[src/rtl/hub75_pkg.sv]
// hub75_pkg: channel indices, default geometry and row packing shared by HUB75 driver and receiver.
package hub75_pkg;
    localparam int HUB75_NUM_CH   = 6;
    localparam int HUB75_WIDTH    = 64;
    localparam int HUB75_ROW_BITS = 5;
    localparam int CH_R1 = 0;
    localparam int CH_G1 = 1;
    localparam int CH_B1 = 2;
    localparam int CH_R2 = 3;
    localparam int CH_G2 = 4;
    localparam int CH_B2 = 5;
    typedef enum logic {BUF_EMPTY, BUF_FULL} buf_state_t;
    // Channel ch occupies row_data[ch_lsb(ch, width) +: width]; bit width-1 is the first bit shifted.
    function automatic int ch_lsb(int ch, int width);
        return ch * width;
    endfunction
endpackage

[src/rtl/hub75_rx_if.sv]
// hub75_rx_if: completed-row valid/ready stream from the HUB75 receiver.
interface hub75_rx_if #(
    parameter int WIDTH    = 64,
    parameter int ROW_BITS = 5
) ();
    logic                  row_valid;
    logic                  row_ready;
    logic [ROW_BITS-1:0]   row_addr;
    logic [6*WIDTH-1:0]    row_data;
    logic                  count_err;
    modport master (output row_valid, row_addr, row_data, count_err, input row_ready);
    modport slave  (input row_valid, row_addr, row_data, count_err, output row_ready);
endinterface

[src/rtl/hub75_in_sync.sv]
// hub75_in_sync: 2-FF synchronizer plus previous-value register, giving level, rise and fall per bit.
module hub75_in_sync #(
    parameter int           N   = 1,
    parameter logic [N-1:0] RST = '0
) (
    input  logic         clk,
    input  logic         rst,
    input  logic [N-1:0] d_i,
    output logic [N-1:0] lvl_o,
    output logic [N-1:0] rise_o,
    output logic [N-1:0] fall_o
);
    logic [N-1:0] s1_q, s2_q, prev_q;
    always_ff @(posedge clk) begin
        if (rst) begin
            s1_q   <= RST;
            s2_q   <= RST;
            prev_q <= RST;
        end else begin
            s1_q   <= d_i;
            s2_q   <= s1_q;
            prev_q <= s2_q;
        end
    end
    assign lvl_o  = s2_q;
    assign rise_o = s2_q & ~prev_q;
    assign fall_o = ~s2_q & prev_q;
endmodule

[src/rtl/hub75_rx.sv]
// hub75_rx: HUB75 panel-side capture, one row of six channels per latch on a valid/ready stream.
// Define HUB75_RX_ONTIME_EN to build the OE on-time counter; otherwise ontime/ontime_valid are 0.
module hub75_rx
    import hub75_pkg::*;
#(
    parameter int WIDTH       = HUB75_WIDTH,
    parameter int ROW_BITS    = HUB75_ROW_BITS,
    parameter int ONTIME_BITS = 16
) (
    input  logic                   clk,
    input  logic                   rst,
    input  logic                   h75_clk,
    input  logic                   h75_lat,
    input  logic                   h75_oe,
    input  logic                   h75_r1,
    input  logic                   h75_g1,
    input  logic                   h75_b1,
    input  logic                   h75_r2,
    input  logic                   h75_g2,
    input  logic                   h75_b2,
    input  logic [ROW_BITS-1:0]    h75_addr,
    hub75_rx_if.master             row,
    output logic                   overrun,
    output logic [ONTIME_BITS-1:0] ontime,
    output logic                   ontime_valid
);
    localparam int NI = 3 + HUB75_NUM_CH + ROW_BITS;
    localparam int CW = $clog2(WIDTH + 2);
    logic [NI-1:0] pins, lvl, rise, fall;
    logic [HUB75_NUM_CH-1:0] bits;
    logic [HUB75_NUM_CH-1:0][WIDTH-1:0] sr_q, sr_d;
    logic [CW-1:0] cnt_q, cnt_d;
    buf_state_t buf_q;
    logic [ROW_BITS-1:0] addr_q;
    logic [6*WIDTH-1:0] data_q;
    logic err_q, ovr_q, unused_ok;
    assign pins = {h75_addr, h75_b2, h75_g2, h75_r2, h75_b1, h75_g1, h75_r1, h75_oe, h75_lat, h75_clk};
    hub75_in_sync #(.N(NI), .RST(NI'(3'b100))) u_sync (
        .clk    (clk),
        .rst    (rst),
        .d_i    (pins),
        .lvl_o  (lvl),
        .rise_o (rise),
        .fall_o (fall)
    );
    assign bits = lvl[3 +: HUB75_NUM_CH];
    // Shift is resolved before the latch so a same-cycle latch captures the new bit and count.
    always_comb begin
        sr_d  = sr_q;
        cnt_d = cnt_q;
        if (rise[0]) begin
            for (int c = 0; c < HUB75_NUM_CH; c++) sr_d[c] = {sr_q[c][WIDTH-2:0], bits[c]};
            cnt_d = (cnt_q == CW'(WIDTH + 1)) ? cnt_q : cnt_q + 1'b1;
        end
    end
    always_ff @(posedge clk) begin
        if (rst) begin
            sr_q   <= '0;
            cnt_q  <= '0;
            buf_q  <= BUF_EMPTY;
            addr_q <= '0;
            data_q <= '0;
            err_q  <= 1'b0;
            ovr_q  <= 1'b0;
        end else begin
            sr_q  <= sr_d;
            cnt_q <= rise[1] ? '0 : cnt_d;
            if (rise[1] && (buf_q == BUF_EMPTY || row.row_ready)) begin
                buf_q  <= BUF_FULL;
                addr_q <= lvl[NI-1 -: ROW_BITS];
                data_q <= sr_d;
                err_q  <= cnt_d != CW'(WIDTH);
            end else if (rise[1]) begin
                ovr_q <= 1'b1;
            end else if (row.row_ready) begin
                buf_q <= BUF_EMPTY;
            end
        end
    end
    assign row.row_valid = buf_q == BUF_FULL;
    assign row.row_addr  = addr_q;
    assign row.row_data  = data_q;
    assign row.count_err = err_q;
    assign overrun       = ovr_q;
`ifdef HUB75_RX_ONTIME_EN
    logic [ONTIME_BITS-1:0] oe_cnt_q, ontime_q;
    logic ontime_valid_q;
    always_ff @(posedge clk) begin
        if (rst) begin
            oe_cnt_q       <= '0;
            ontime_q       <= '0;
            ontime_valid_q <= 1'b0;
        end else begin
            ontime_valid_q <= rise[2];
            if (rise[2]) begin
                ontime_q <= oe_cnt_q;
                oe_cnt_q <= '0;
            end else if (!lvl[2]) begin
                oe_cnt_q <= (&oe_cnt_q) ? oe_cnt_q : oe_cnt_q + 1'b1;
            end
        end
    end
    assign ontime       = ontime_q;
    assign ontime_valid = ontime_valid_q;
`else
    assign ontime       = '0;
    assign ontime_valid = 1'b0;
`endif
    assign unused_ok = ^{fall, rise, lvl[2:0]};
endmodule
[src/flat_wrapper.sv]
// flat-port wrapper written by rule: the top's interface ports become plain ports
module hub75_rx_flat import hub75_pkg::*;
#(
    parameter int WIDTH       = HUB75_WIDTH,
    parameter int ROW_BITS    = HUB75_ROW_BITS,
    parameter int ONTIME_BITS = 16
)
  (clk, rst, h75_clk, h75_lat, h75_oe, h75_r1, h75_g1, h75_b1, h75_r2, h75_g2, h75_b2, h75_addr, overrun, ontime, ontime_valid, row_row_valid, row_row_addr, row_row_data, row_count_err, row_row_ready);
  hub75_rx_if #(.WIDTH(WIDTH), .ROW_BITS(ROW_BITS)) row_i ();
  input  logic clk;
  input  logic rst;
  input  logic h75_clk;
  input  logic h75_lat;
  input  logic h75_oe;
  input  logic h75_r1;
  input  logic h75_g1;
  input  logic h75_b1;
  input  logic h75_r2;
  input  logic h75_g2;
  input  logic h75_b2;
  input  logic [ROW_BITS-1:0] h75_addr;
  output logic overrun;
  output logic [ONTIME_BITS-1:0] ontime;
  output logic ontime_valid;
  output wire logic [$bits(row_i.row_valid)-1:0] row_row_valid;
  output wire logic [$bits(row_i.row_addr)-1:0] row_row_addr;
  output wire logic [$bits(row_i.row_data)-1:0] row_row_data;
  output wire logic [$bits(row_i.count_err)-1:0] row_count_err;
  input wire logic [$bits(row_i.row_ready)-1:0] row_row_ready;
  assign row_row_valid = row_i.row_valid;
  assign row_row_addr = row_i.row_addr;
  assign row_row_data = row_i.row_data;
  assign row_count_err = row_i.count_err;
  assign row_i.row_ready = row_row_ready;
  hub75_rx #(.WIDTH(WIDTH), .ROW_BITS(ROW_BITS), .ONTIME_BITS(ONTIME_BITS)) u_core (.clk(clk), .rst(rst), .h75_clk(h75_clk), .h75_lat(h75_lat), .h75_oe(h75_oe), .h75_r1(h75_r1), .h75_g1(h75_g1), .h75_b1(h75_b1), .h75_r2(h75_r2), .h75_g2(h75_g2), .h75_b2(h75_b2), .h75_addr(h75_addr), .row(row_i), .overrun(overrun), .ontime(ontime), .ontime_valid(ontime_valid));
endmodule
[config.mk]
export PLATFORM = asap7
export DESIGN_NAME = hub75_rx_flat
export DESIGN_NICKNAME = d
export VERILOG_FILES = /design/src/rtl/hub75_pkg.sv /design/src/rtl/hub75_rx_if.sv /design/src/rtl/hub75_in_sync.sv /design/src/rtl/hub75_rx.sv /design/src/flat_wrapper.sv
export SDC_FILE = /design/constraint.sdc
export NUM_CORES = 1
export LEC_CHECK = 0
export BUFFER_PORTS_ARGS = -buffer_cell BUFx4_ASAP7_75t_R
export CORE_ASPECT_RATIO = 1.1
export CORE_MARGIN = 1
export CORE_UTILIZATION = 53
export CORNER = TC
export DETAILED_ROUTE_END_ITERATION = 12
export GPL_ROUTABILITY_DRIVEN = 0
export PLACE_DENSITY_LB_ADDON = 0.05
export SETUP_SLACK_MARGIN = 20.0
export SLEW_MARGIN = 25
export SYNTH_ARGS = -nofsm -noshare
export SYNTH_HDL_FRONTEND = slang
export SYNTH_HIERARCHICAL = 1
export SYNTH_MINIMUM_KEEP_SIZE = 0
export SYNTH_SLANG_ARGS = --single-unit
[constraint.sdc]
# times in ps, capacitances in fF
create_clock -name clk -period 260 [get_ports clk]
set_input_delay 39 -clock clk [delete_from_list [all_inputs] [get_ports clk]]
set_output_delay 39 -clock clk [all_outputs]
set_load 10 [all_outputs]
After elaboration in Yosys (flattened, before gate mapping) --
Index checks and enable logic that the tools add are counted. Widths: inputs -> output; s select.
Cells by class: $add $sub $neg 1, multiply operators 0, divide/modulo/power cells 0, order comparisons 0, equality and inequality tests 3, shift-type cells 0, mux-type cells 6, bitwise logic cells 4, reductions and logical operators 6
Operator list (count):
- $mux 384 | 1
- $mux 7 | 2
- $add 7x1->7 const B | 1
- $eq 7x7->1 const B | 1
- $ne 7x7->1 const B | 1
- $reduce_and 2->1 | 2
- $mux 1 | 3
- $and 2x2->2 | 1
- $ne 2x2->1 const B | 1
- $not 1->1 | 2
- $not 2->2 | 1
- $reduce_bool 2->1 | 1
- $reduce_or 2->1 | 1
- $logic_and 1x1->1 | 1
- $logic_or 1x1->1 | 1
Storage, ports and cells: bits in registers 813, bits in latches 0, RAM bits 0, ROM bits 0, input port bits 17, output and inout bits 409, logic and storage cells 35, memories 0

Logic depth before layout (Yosys ltp) --
Gate-level depths: netlist of run 1.
depth after elaboration 5, depth in mapped cells 9, gate-level depth less buffers 7

Modules after synthesis --
The synthesis of run 1 kept the hierarchy.
By module, submodules not included:
- hub75_rx | instances 1, cells an instance 3813, area each 480.644 um^2, sequential area each 228.323 um^2
- hub75_in_sync | instances 1, cells an instance 131, area each 20.558 um^2, sequential area each 12.247 um^2

Least setup slack after synthesis of run 1 --
Ideal clock, no wire load.
path type register to register, start register u_core.u_sync.s2_q[0] (netlist: u_core/u_sync/lvl_o[0]), end register u_core/sr_q[20] (netlist name), setup time 20.1 ps, arrival time 262.1 ps, required time 239.9 ps, slack -22.2 ps, cell stages (with the launch flop) 9, path buffers 5, clock period less this slack 282.2 ps, cell sequence DFFHQNx1 -> INVx1 -> AND2x2 -> BUFx4f -> BUFx4f -> BUFx3 -> BUFx3 -> BUFx2 -> OA211x2
Between the ends: word-level cells in the longest chain between the ends 2
Ends and longest elaborated chain:
- start: declaration | line hub75_in_sync.sv:13 | logic [N-1:0] s1_q, s2_q, prev_q;
- start signal: assignment | line hub75_in_sync.sv:21 | s2_q <= s1_q;
- $and 2x2->2 | line hub75_in_sync.sv:26 | assign rise_o = s2_q & ~prev_q;
- via u_core.rise[0] | line hub75_rx.sv:29 | logic [NI-1:0] pins, lvl, rise, fall;
- $mux 384 | line hub75_rx.sv:51 | if (rise[0]) begin
- end signal: assignment | line hub75_rx.sv:66 | sr_q <= sr_d;
- end: declaration | line hub75_rx.sv:31 | logic [HUB75_NUM_CH-1:0][WIDTH-1:0] sr_q, sr_d;
The timed path passes the listed nets, and every way through them passes these cells. A chain may end at the register's enable or synchronous reset.

Final worst setup path of run 1 --
start register u_core.u_sync.s2_q[0] (netlist: u_core/u_sync/lvl_o[0]), end register u_core.data_q[173] (netlist: u_core/row.row_data[173])
Between the ends: word-level cells in the longest chain between the ends 2
Ends and longest elaborated chain:
- $and 2x2->2 | line hub75_in_sync.sv:26
- via u_core.rise[0] | line hub75_rx.sv:29
- $mux 384 | line hub75_rx.sv:51
- end signal: assignment | line hub75_rx.sv:71 | data_q <= sr_d;
- end: declaration | line hub75_rx.sv:35 | logic [6*WIDTH-1:0] data_q;
The timed path passes the listed nets, and every way through them passes these cells.

==> results of run 1 <==
==> per-stage QoR <==
step / std cells / instance area, sq um / setup slack, ps / setup TNS [ps]
6_report: 4561 / 572 / -29.8 / -5476
2_1_floorplan: 3905 / 497 / 3.85 / 0
4_1_cts: 4546 / 567 / -17.9 / -3871
3_5_place_dp: 4403 / 538 / -28.6 / -4164
5_1_grt: 4561 / 572 / -35.9 / -8886
3_3_place_gp: 4403 / 538 / -27.5 / -4112
==> what timing repair did <==
item	in CTS	in global routing
pin swaps	18	9
setup buffers	3	5
hold buffers	42	0
gates cloned	20	10
endpoints found under the setup margin	1067	1046
gates resized for setup	51	54
hold endpoints to repair	42	0
==> power by group through the flow <==
stage / Clock [W] / Sequential [W] / Combinational, W
3_5_place_dp: 0 / 0.00408 / 0.000825
6_report: 0.00273 / 0.00395 / 0.000886
5_1_grt: 0.00286 / 0.00395 / 0.000926
3_3_place_gp: 0 / 0.00408 / 0.000824
2_1_floorplan: 0 / 0.00407 / 0.000698
4_1_cts: 0.00276 / 0.00395 / 0.000869
==> sequential cells by signal, summed over array words and instances, names as in the netlist <==
name and cells:
u_core/row.row_data 384, u_core/sr_q 384, u_core/u_sync/lvl_o 13, u_core/u_sync/s1_q 13, u_core/cnt_q 7, u_core/row.row_addr 5
u_core/u_sync/prev_q 2, u_core/overrun 1, u_core/row.count_err 1, u_core/row.row_valid 1
==> routing by layer <==
metal	routed length, um	track usage	vias to the layer above
M1	-	-	13179
M7	0	0	-
M2	4100	0.259	16866
M5	291	0.0216	0
M4	721	0.0279	276
M3	4480	0.199	1436
M6	0	0	0
==> worst paths after layout <==
kind	startpoint	endpoint	slack, ps	cells past startpoint
setup / recovery	u_core/u_sync/lvl_o[0]	u_core/row.row_data[173]	-30	8
hold / removal	rst	u_core/u_sync/lvl_o[12]	10	4
setup reg to reg	u_core/u_sync/lvl_o[0]	u_core/row.row_data[173]	-30	8
hold reg to reg	u_core/u_sync/s1_q[5]	u_core/u_sync/lvl_o[5]	43	1
==> cell type report <==
class	instances	share of cell area
Multi-Input combinational cell	1995	0.349
Tie cell	17	0.00130
Sequential cell	811	0.413
Inverter	764	0.0587
Clock inverter	10	0.00140
Clock buffer	68	0.0311
Tap cell	296	0.0151
Timing Repair Buffer	600	0.130
==> critical path, delay by kind of cell (launching register included) <==
family / cells / cell delay (ps)
flip-flops: 1 / 55
AND/OR/NAND/NOR: 3 / 80
AO/OA/AOI/OAI: 2 / 46
buffers and inverters: 3 / 61
==> flow_metrics.tcl, run 1 <==
set metrics [dict create \
    status "finished with violations" \
    violations "negative setup slack" \
    crit_path_top_delay_cell "DFFHQNx1" \
    drcViolationCount 0 \
    finalNetCount 4249 \
    mostFrequentLayoutCells "811 x DFFHQNx1, 760 x INVx1, 736 x OA211x2, 413 x AND2x2, 412 x BUFx4" \
    cts_num_sinks 811 \
    fill_cells 4865 \
    maxCapViolCount 0 \
    max_stage_delay_ps 55 \
    start_kind "flop" \
    antenna_cells 0 \
    path_class "reg2reg" \
    overflow 0 \
    grt_pass1_wl_um 14600 \
    core-area_sq_um 926 \
    clock.fmax_mhz 3450 \
    placementRows 118 \
    clk_pin_slew_ps 17 \
    grt_pass1_vias 28494 \
    fin_crit_sh 1.11 \
    pwr-share-seq 0.522 \
    die-area_sq_um 1060 \
    drt_iter0_drc 1189 \
    layout_setup_ws_ps -29.8 \
    fin_skew_ps 12.1 \
    drive_above_1_share 0.442 \
    regArea_sq_um 236 \
    worst_hold_path_type "in2reg" \
    grt_use_total 0.104 \
    syn_area_per_cell_sq_um 0.127 \
    die_w_um 31.1 \
    finalSetupViolations 389 \
    postLayoutCoreUtil 0.619 \
    worst_pin_slew_ps 178 \
    grt_max_degree 121 \
    final_common_cell "DFFHQNx1" \
    worst_ep_required_time_ps 343 \
    routed_wl_um 9600 \
    power_density_nw_per_um2 13200 \
    cp_cell_sequence "INVx1, AND2x6, BUFx12f, BUFx24, NAND2x2, OA211x2, AO21x1, AND2x2" \
    finalWorstPathRequiredPeriod_ps 290 \
    areaGrowthSynthToFinish_pct 16.0 \
    ant_nets 0 \
    place_hpwl_um 6110 \
    cp_max_fo 37 \
    htreeDepth 2 \
    p_sw_frac 0.246 \
    p_sw_w 0.00186 \
    cts_tree "built" \
    hold_ws_ps 10.4 \
    p_int_w 0.00570 \
    syn_inst 3889 \
    routedWlPerCell_um 2.10 \
    io-pin-count 426 \
    irDropWorstVdd_mv 7.36 \
    dr_total_vias 31757 \
    end_kind "flop" \
    p_total_w 0.00756 \
    crit_arrival_ps 373 \
    die_h_um 34.0 \
    combPwrFrac 0.117 \
    maxSlewHeadroom 0.443 \
    ys_warn_count 34 \
    clk_latency_ps 102 \
    power_leakage_nw 657 \
    hold_viol_final 0 \
    slew_violations 0 \
    viasPerCell 6.96 \
    pwr-share-clk 0.360 \
    grt_setup_unrepaired "true" \
    clock_path_buffers 3 \
    port_buffers 407 \
    start_util 0.533 \
    cts_buffers 43 \
    synthesis.area_sq_um 493 \
    firstDrtPassIters 6 \
    multi_input_area_sq_um 200 \
    cts_root_buf "BUFx8" \
]
Power figures use the tool's default switching activity.
==> run 2, diff against run 1 <==
- CORE_ASPECT_RATIO: 1.1 -> 1.4
- CTS_BUF_LIST: default -> BUFx8_ASAP7_75t_R BUFx16f_ASAP7_75t_R
==> run 2 against run 1 <==
The run still ends with negative setup slack unresolved. Register-to-register slack improved by 4 ps. Clock power decreased by 8.8%. First-iteration DRC count decreased by 6.0%. Worst setup slack improved by 3.6 ps. Utilization decreased by 0.10 points. Largest cell class unchanged.
==> flow_metrics.tcl, run 2 (synthesis results as in run 1) <==
set metrics [dict create \
    maxCapViolCount 0 \
    p_int_w 0.00547 \
    die-area_sq_um 1060 \
    finalSetupViolations 381 \
    core-area_sq_um 925 \
    p_sw_w 0.00185 \
    port_buffers 407 \
    stdcell_area_sq_um 571 \
    finalWorstPathRequiredPeriod_ps 286 \
    cp_max_fo 49 \
    layout_setup_ws_ps -26.1 \
    fill_cells 4926 \
    violations "negative setup slack" \
    maxSlewHeadroom 0.642 \
    critPathBufInv 3 \
    ant_nets 0 \
    viasPerCell 6.98 \
    slew_violations 0 \
    placed_area_sq_um 538 \
    status "finished with violations" \
    max_stage_delay_ps 55 \
    hold_viol_final 0 \
    grt_use_total 0.106 \
    hold_ws_ps 16.7 \
    fin_setup_tns_ps -5380 \
    clk_latency_ps 97 \
    finalNetCount 4266 \
    worst_hold_path_type "in2reg" \
    die_h_um 38.1 \
    cpLargestDelayFamily "buffers and inverters" \
    grt_pass1_wl_um 14900 \
    drive_above_1_share 0.443 \
    areaGrowthSynthToFinish_pct 15.8 \
    grt_pass1_vias 28840 \
    routedWlPerCell_um 2.12 \
    io-pin-count 426 \
    path_class "reg2reg" \
    regArea_sq_um 236 \
    grt_max_degree 67 \
    cts_root_buf "BUFx8" \
    cp_cell_sequence "INVx1, AND2x6, BUFx12f, BUFx16f, NAND2x1, OA211x2, AO21x1, AND2x2" \
    power_density_nw_per_um2 12800 \
    pwr-share-seq 0.539 \
    pwr-share-clk 0.340 \
    placementRows 133 \
    cts_tree "built" \
    cts_num_sinks 811 \
    place_hpwl_um 6440 \
    end_kind "flop" \
    drt_iter0_drc 1118 \
    power_leakage_nw 651 \
    fin_skew_ps 10.8 \
    overflow 0 \
    multi_input_area_sq_um 200 \
    cts_buffers 41 \
    clock.fmax_mhz 3490 \
    combPwrFrac 0.121 \
    start_util 0.533 \
    drcViolationCount 0 \
    firstDrtPassIters 4 \
    antenna_cells 0 \
    dr_total_vias 32174 \
    worst_ep_required_time_ps 347 \
    die_w_um 27.8 \
    worst_pin_slew_ps 115 \
    crit_arrival_ps 373 \
    mostFrequentLayoutCells "811 x DFFHQNx1, 762 x INVx1, 736 x OA211x2, 413 x AND2x2, 408 x BUFx4" \
    p_sw_frac 0.253 \
    clk_pin_slew_ps 23 \
    grt_setup_unrepaired "true" \
    start_kind "flop" \
    clock_path_buffers 3 \
    irDropWorstVdd_mv 7.35 \
    htreeDepth 2 \
    routed_wl_um 9780 \
    fin_crit_sh 1.10 \
    crit_path_top_delay_cell "DFFHQNx1" \
    final_common_cell "DFFHQNx1" \
]
[run 2: changes by cell type in the layout (fill, tap and decap cells not counted), sizes merged]
cell	change
INV	+9
CKINVDC	+1
BUF	+3
[run 2: worst reg2reg max path: stages, from the launching register on]
cell,delay [ps]
DFFHQNx1,55
INVx1,14
AND2x6,32
BUFx12f,28
BUFx16f,30
NAND2x1,38
OA211x2,39
AO21x1,22
AND2x2,19
[run 2: area by class of cell]
class | count | area share
tap | 333 | 0.0170
tie | 17 | 0.00130
sequential | 811 | 0.414
timing repair buffer | 619 | 0.130
clock buffer | 52 | 0.0259
multi-input combinational | 1995 | 0.350
clock inverter | 20 | 0.00283
inverter | 764 | 0.0589
[run 2: worst paths after layout]
| path | from | endpoint | slack, ps | cells past startpoint |
|---|---|---|---|---|
| hold / removal | h75_clk | u_core/u_sync/s1_q[0] | 17 | 5 |
| setup / recovery | u_core/u_sync/lvl_o[0] | u_core/row.row_data[276] | -26 | 8 |
| hold reg to reg | u_core/u_sync/s1_q[4] | u_core/u_sync/lvl_o[4] | 43 | 1 |
| setup reg to reg | u_core/u_sync/lvl_o[0] | u_core/row.row_data[276] | -26 | 8 |
[run 2: metrics by stage]
stage	utilization	cells	power [W]	setup slack (ps)
finish	0.617	4611	0.00732	-26.1
floorplan	-	3905	0.00477	3.85
detailed placement	0.582	4456	0.00490	-20.8
global route	0.617	4611	0.00748	-31.7
CTS	0.612	4594	0.00734	-18.2
global placement	0.582	4456	0.00490	-21.0
[run 2: timing repair]
action                                   CTS  global route
endpoints found under the setup margin  1012          1024
pin swaps                                  1             9
gates cloned                              15             8
resized for setup                         68            45
hold endpoints to repair                  19             0
hold buffers                              42             0
setup buffers                              9             9
[run 2: routing by layer]
layer  up-vias  share of wire  global-route usage  wire [um]
M4         264          0.069              0.0267        674
M7           -              0                   0          0
M3        1335           0.47               0.209       4630
M5           2          0.030              0.0217        298
M2       17364           0.43               0.259       4170
M1       13209              -                   -          -
M6           0        0.00020                   0          2
[run 2: power groups by stage]
| stage | logic, W | clock network [W] | registers [W] |
|---|---|---|---|
| finish | 0.000884 | 0.00249 | 0.00395 |
| global placement | 0.000820 | 0 | 0.00408 |
| global route | 0.000924 | 0.00261 | 0.00394 |
| CTS | 0.000869 | 0.00252 | 0.00395 |
| floorplan | 0.000698 | 0 | 0.00407 |
| detailed placement | 0.000822 | 0 | 0.00408 |
==> run 3, diff against run 2 <==
- CORE_UTILIZATION: 53 -> 58
- clock period: 260 -> 340 ps (I/O delays scaled with it)
==> run 3 against run 2 <==
The run now ends clean. Sequential share of layout area rose by 1.8 points. Routed wire length decreased by 8.5%. Register-to-register slack improved by 34 ps. Via count decreased by 3.2%. Clock power decreased by 22%. Final cell count decreased by 4.2%. Worst setup slack gained 34 ps. Largest cell class unchanged. Largest power group unchanged. Highest routed layer is now M5.
==> flow_metrics.tcl, run 3 (synthesis results as in run 1) <==
set metrics [dict create \
    layout_setup_ws_ps 7.57 \
    crit_arrival_ps 419 \
    cp_max_fo 45 \
    fin_crit_sh 0.978 \
    r2r-end "u_core/row.row_data[154]" \
    cts_tree "built" \
    path_class "reg2reg" \
    cts_num_sinks 811 \
    areaGrowthSynthToFinish_pct 11.0 \
    critPathBufInv 4 \
    grt_pass1_vias 27993 \
    slew_violations 0 \
    p_total_w 0.00557 \
    drt_iter0_drc 1217 \
    placed_area_sq_um 527 \
    mostFrequentLayoutCells "811 x DFFHQNx1, 768 x INVx1, 736 x OA211x2, 414 x AND2x2, 407 x BUFx4" \
    maxCapViolCount 0 \
    clock.fmax_mhz 3010 \
    clk_latency_ps 101 \
    worst_hold_path_type "in2reg" \
    routedWlPerCell_um 2.02 \
    start_util 0.584 \
    placementRows 127 \
    stdcell_area_sq_um 547 \
    drcViolationCount 0 \
    overflow 0 \
    finalWorstPathRequiredPeriod_ps 332 \
    max_stage_delay_ps 57 \
    power_density_nw_per_um2 10200 \
    worst_pin_slew_ps 243 \
    rr_startpoint "u_core/u_sync/lvl_o[1]" \
    rrSetupSlack_ps 8 \
    cts_buffers 41 \
    cp-startpoint "u_core/u_sync/lvl_o[1]" \
    grt_max_degree 124 \
    finalSetupViolations 0 \
    worst_ep_required_time_ps 426 \
    grt_pass1_wl_um 13900 \
    maxSlewHeadroom 0.242 \
    fin_skew_ps 9.99 \
    cpLargestDelayFamily "compound AO/OA/AOI/OAI gates" \
    die_w_um 26.7 \
    dr_total_vias 31156 \
    min_from "row_row_ready" \
    htreeDepth 2 \
    antenna_cells 0 \
    firstDrtPassIters 4 \
    end_kind "flop" \
    routed_wl_um 8940 \
    core-area_sq_um 844 \
    irDropWorstVdd_mv 4.57 \
    cts_root_buf "BUFx8" \
    cp_cell_sequence "INVx1, AND2x4, OA21x2, BUFx3, BUFx6f, BUFx10, OA211x2, AO21x1, AND2x2" \
    die-area_sq_um 973 \
    clock_path_buffers 3 \
    ant_nets 0 \
    drive_above_1_share 0.421 \
    grt_use_total 0.106 \
    status "finished, final reports clean" \
    clk_pin_slew_ps 17 \
    fin_setup_tns_ps 0 \
    ff2ff_path_depth 9 \
    power_leakage_nw 605 \
    place_hpwl_um 5870 \
    grt_setup_unrepaired "true" \
    crit_cells 9 \
    final_common_cell "DFFHQNx1" \
    postLayoutCoreUtil 0.648 \
    pre_cts_slack_ps 38.4 \
    start_kind "flop" \
    crit_path_top_delay_cell "DFFHQNx1" \
    endpoint "u_core/row.row_data[154]" \
    die_h_um 36.5 \
    hold_viol_final 0 \
    finalNetCount 4150 \
    port_buffers 407 \
    viasPerCell 7.05 \
    io-pin-count 426 \
]
run 3: through the flow:
stage,std cells,hold slack (ps)
finish,4418,12.1
global route,4418,4.11
CTS,4415,3.66
detailed placement,4311,49.1
global placement,4311,48.9
floorplan,3905,47.9
run 3: layout make-up:
| class | count | area, sq um |
|---|---|---|
| Fill cell | 4393 | 297 |
| Multi-Input combinational cell | 1995 | 198 |
| Tie cell | 17 | 0.744 |
| Tap cell | 254 | 7.41 |
| Clock inverter | 18 | 1.20 |
| Timing Repair Buffer | 503 | 54.0 |
| Sequential cell | 811 | 236 |
| Clock buffer | 56 | 15.6 |
| Inverter | 764 | 33.6 |
run 3: layer usage:
layer / part of all wire / wire length [um] / global-route usage
M3: 0.46 / 4080 / 0.197
M5: 0.033 / 295 / 0.0246
M4: 0.076 / 684 / 0.0327
M7: 0 / 0 / 0
M2: 0.43 / 3890 / 0.265
M6: 0 / 0 / 0
run 3: repair_timing:
item	CTS	global route
resized for setup	0	12
setup endpoints to repair	0	153
endpoints found under the hold margin	26	0
hold buffers	30	0
setup buffers	0	2
run 3: worst register-to-register path, stage by stage (launching register included):
cell      delay [ps]
DFFHQNx1          57
INVx1             13
AND2x4            24
OA21x2            28
BUFx3             23
BUFx6f            21
BUFx10            37
OA211x2           75
AO21x1            23
AND2x2            20
run 3: worst min path at each step:
stage	endpoint	slack, ps	depth (start not counted)
floorplan	u_core/u_sync/lvl_o[0]	48	1
global placement	u_core/u_sync/lvl_o[5]	49	1
detailed placement	u_core/u_sync/lvl_o[1]	49	1
CTS	u_core/row.row_valid	4	4
global route	u_core/u_sync/s1_q[4]	4	4
finish	u_core/row.row_valid	12	4
run 3: power by group:
| part | switching (W) | internal, W | total, W | leakage [nW] |
|---|---|---|---|---|
| clock | 0.000956 | 0.000981 | 0.00194 | 25.5 |
| combinational | 0.000370 | 0.000244 | 0.000614 | 400 |
| sequential | 0.0000565 | 0.00296 | 0.00302 | 179 |
| total | 0.00138 | 0.00419 | 0.00557 | 605 |
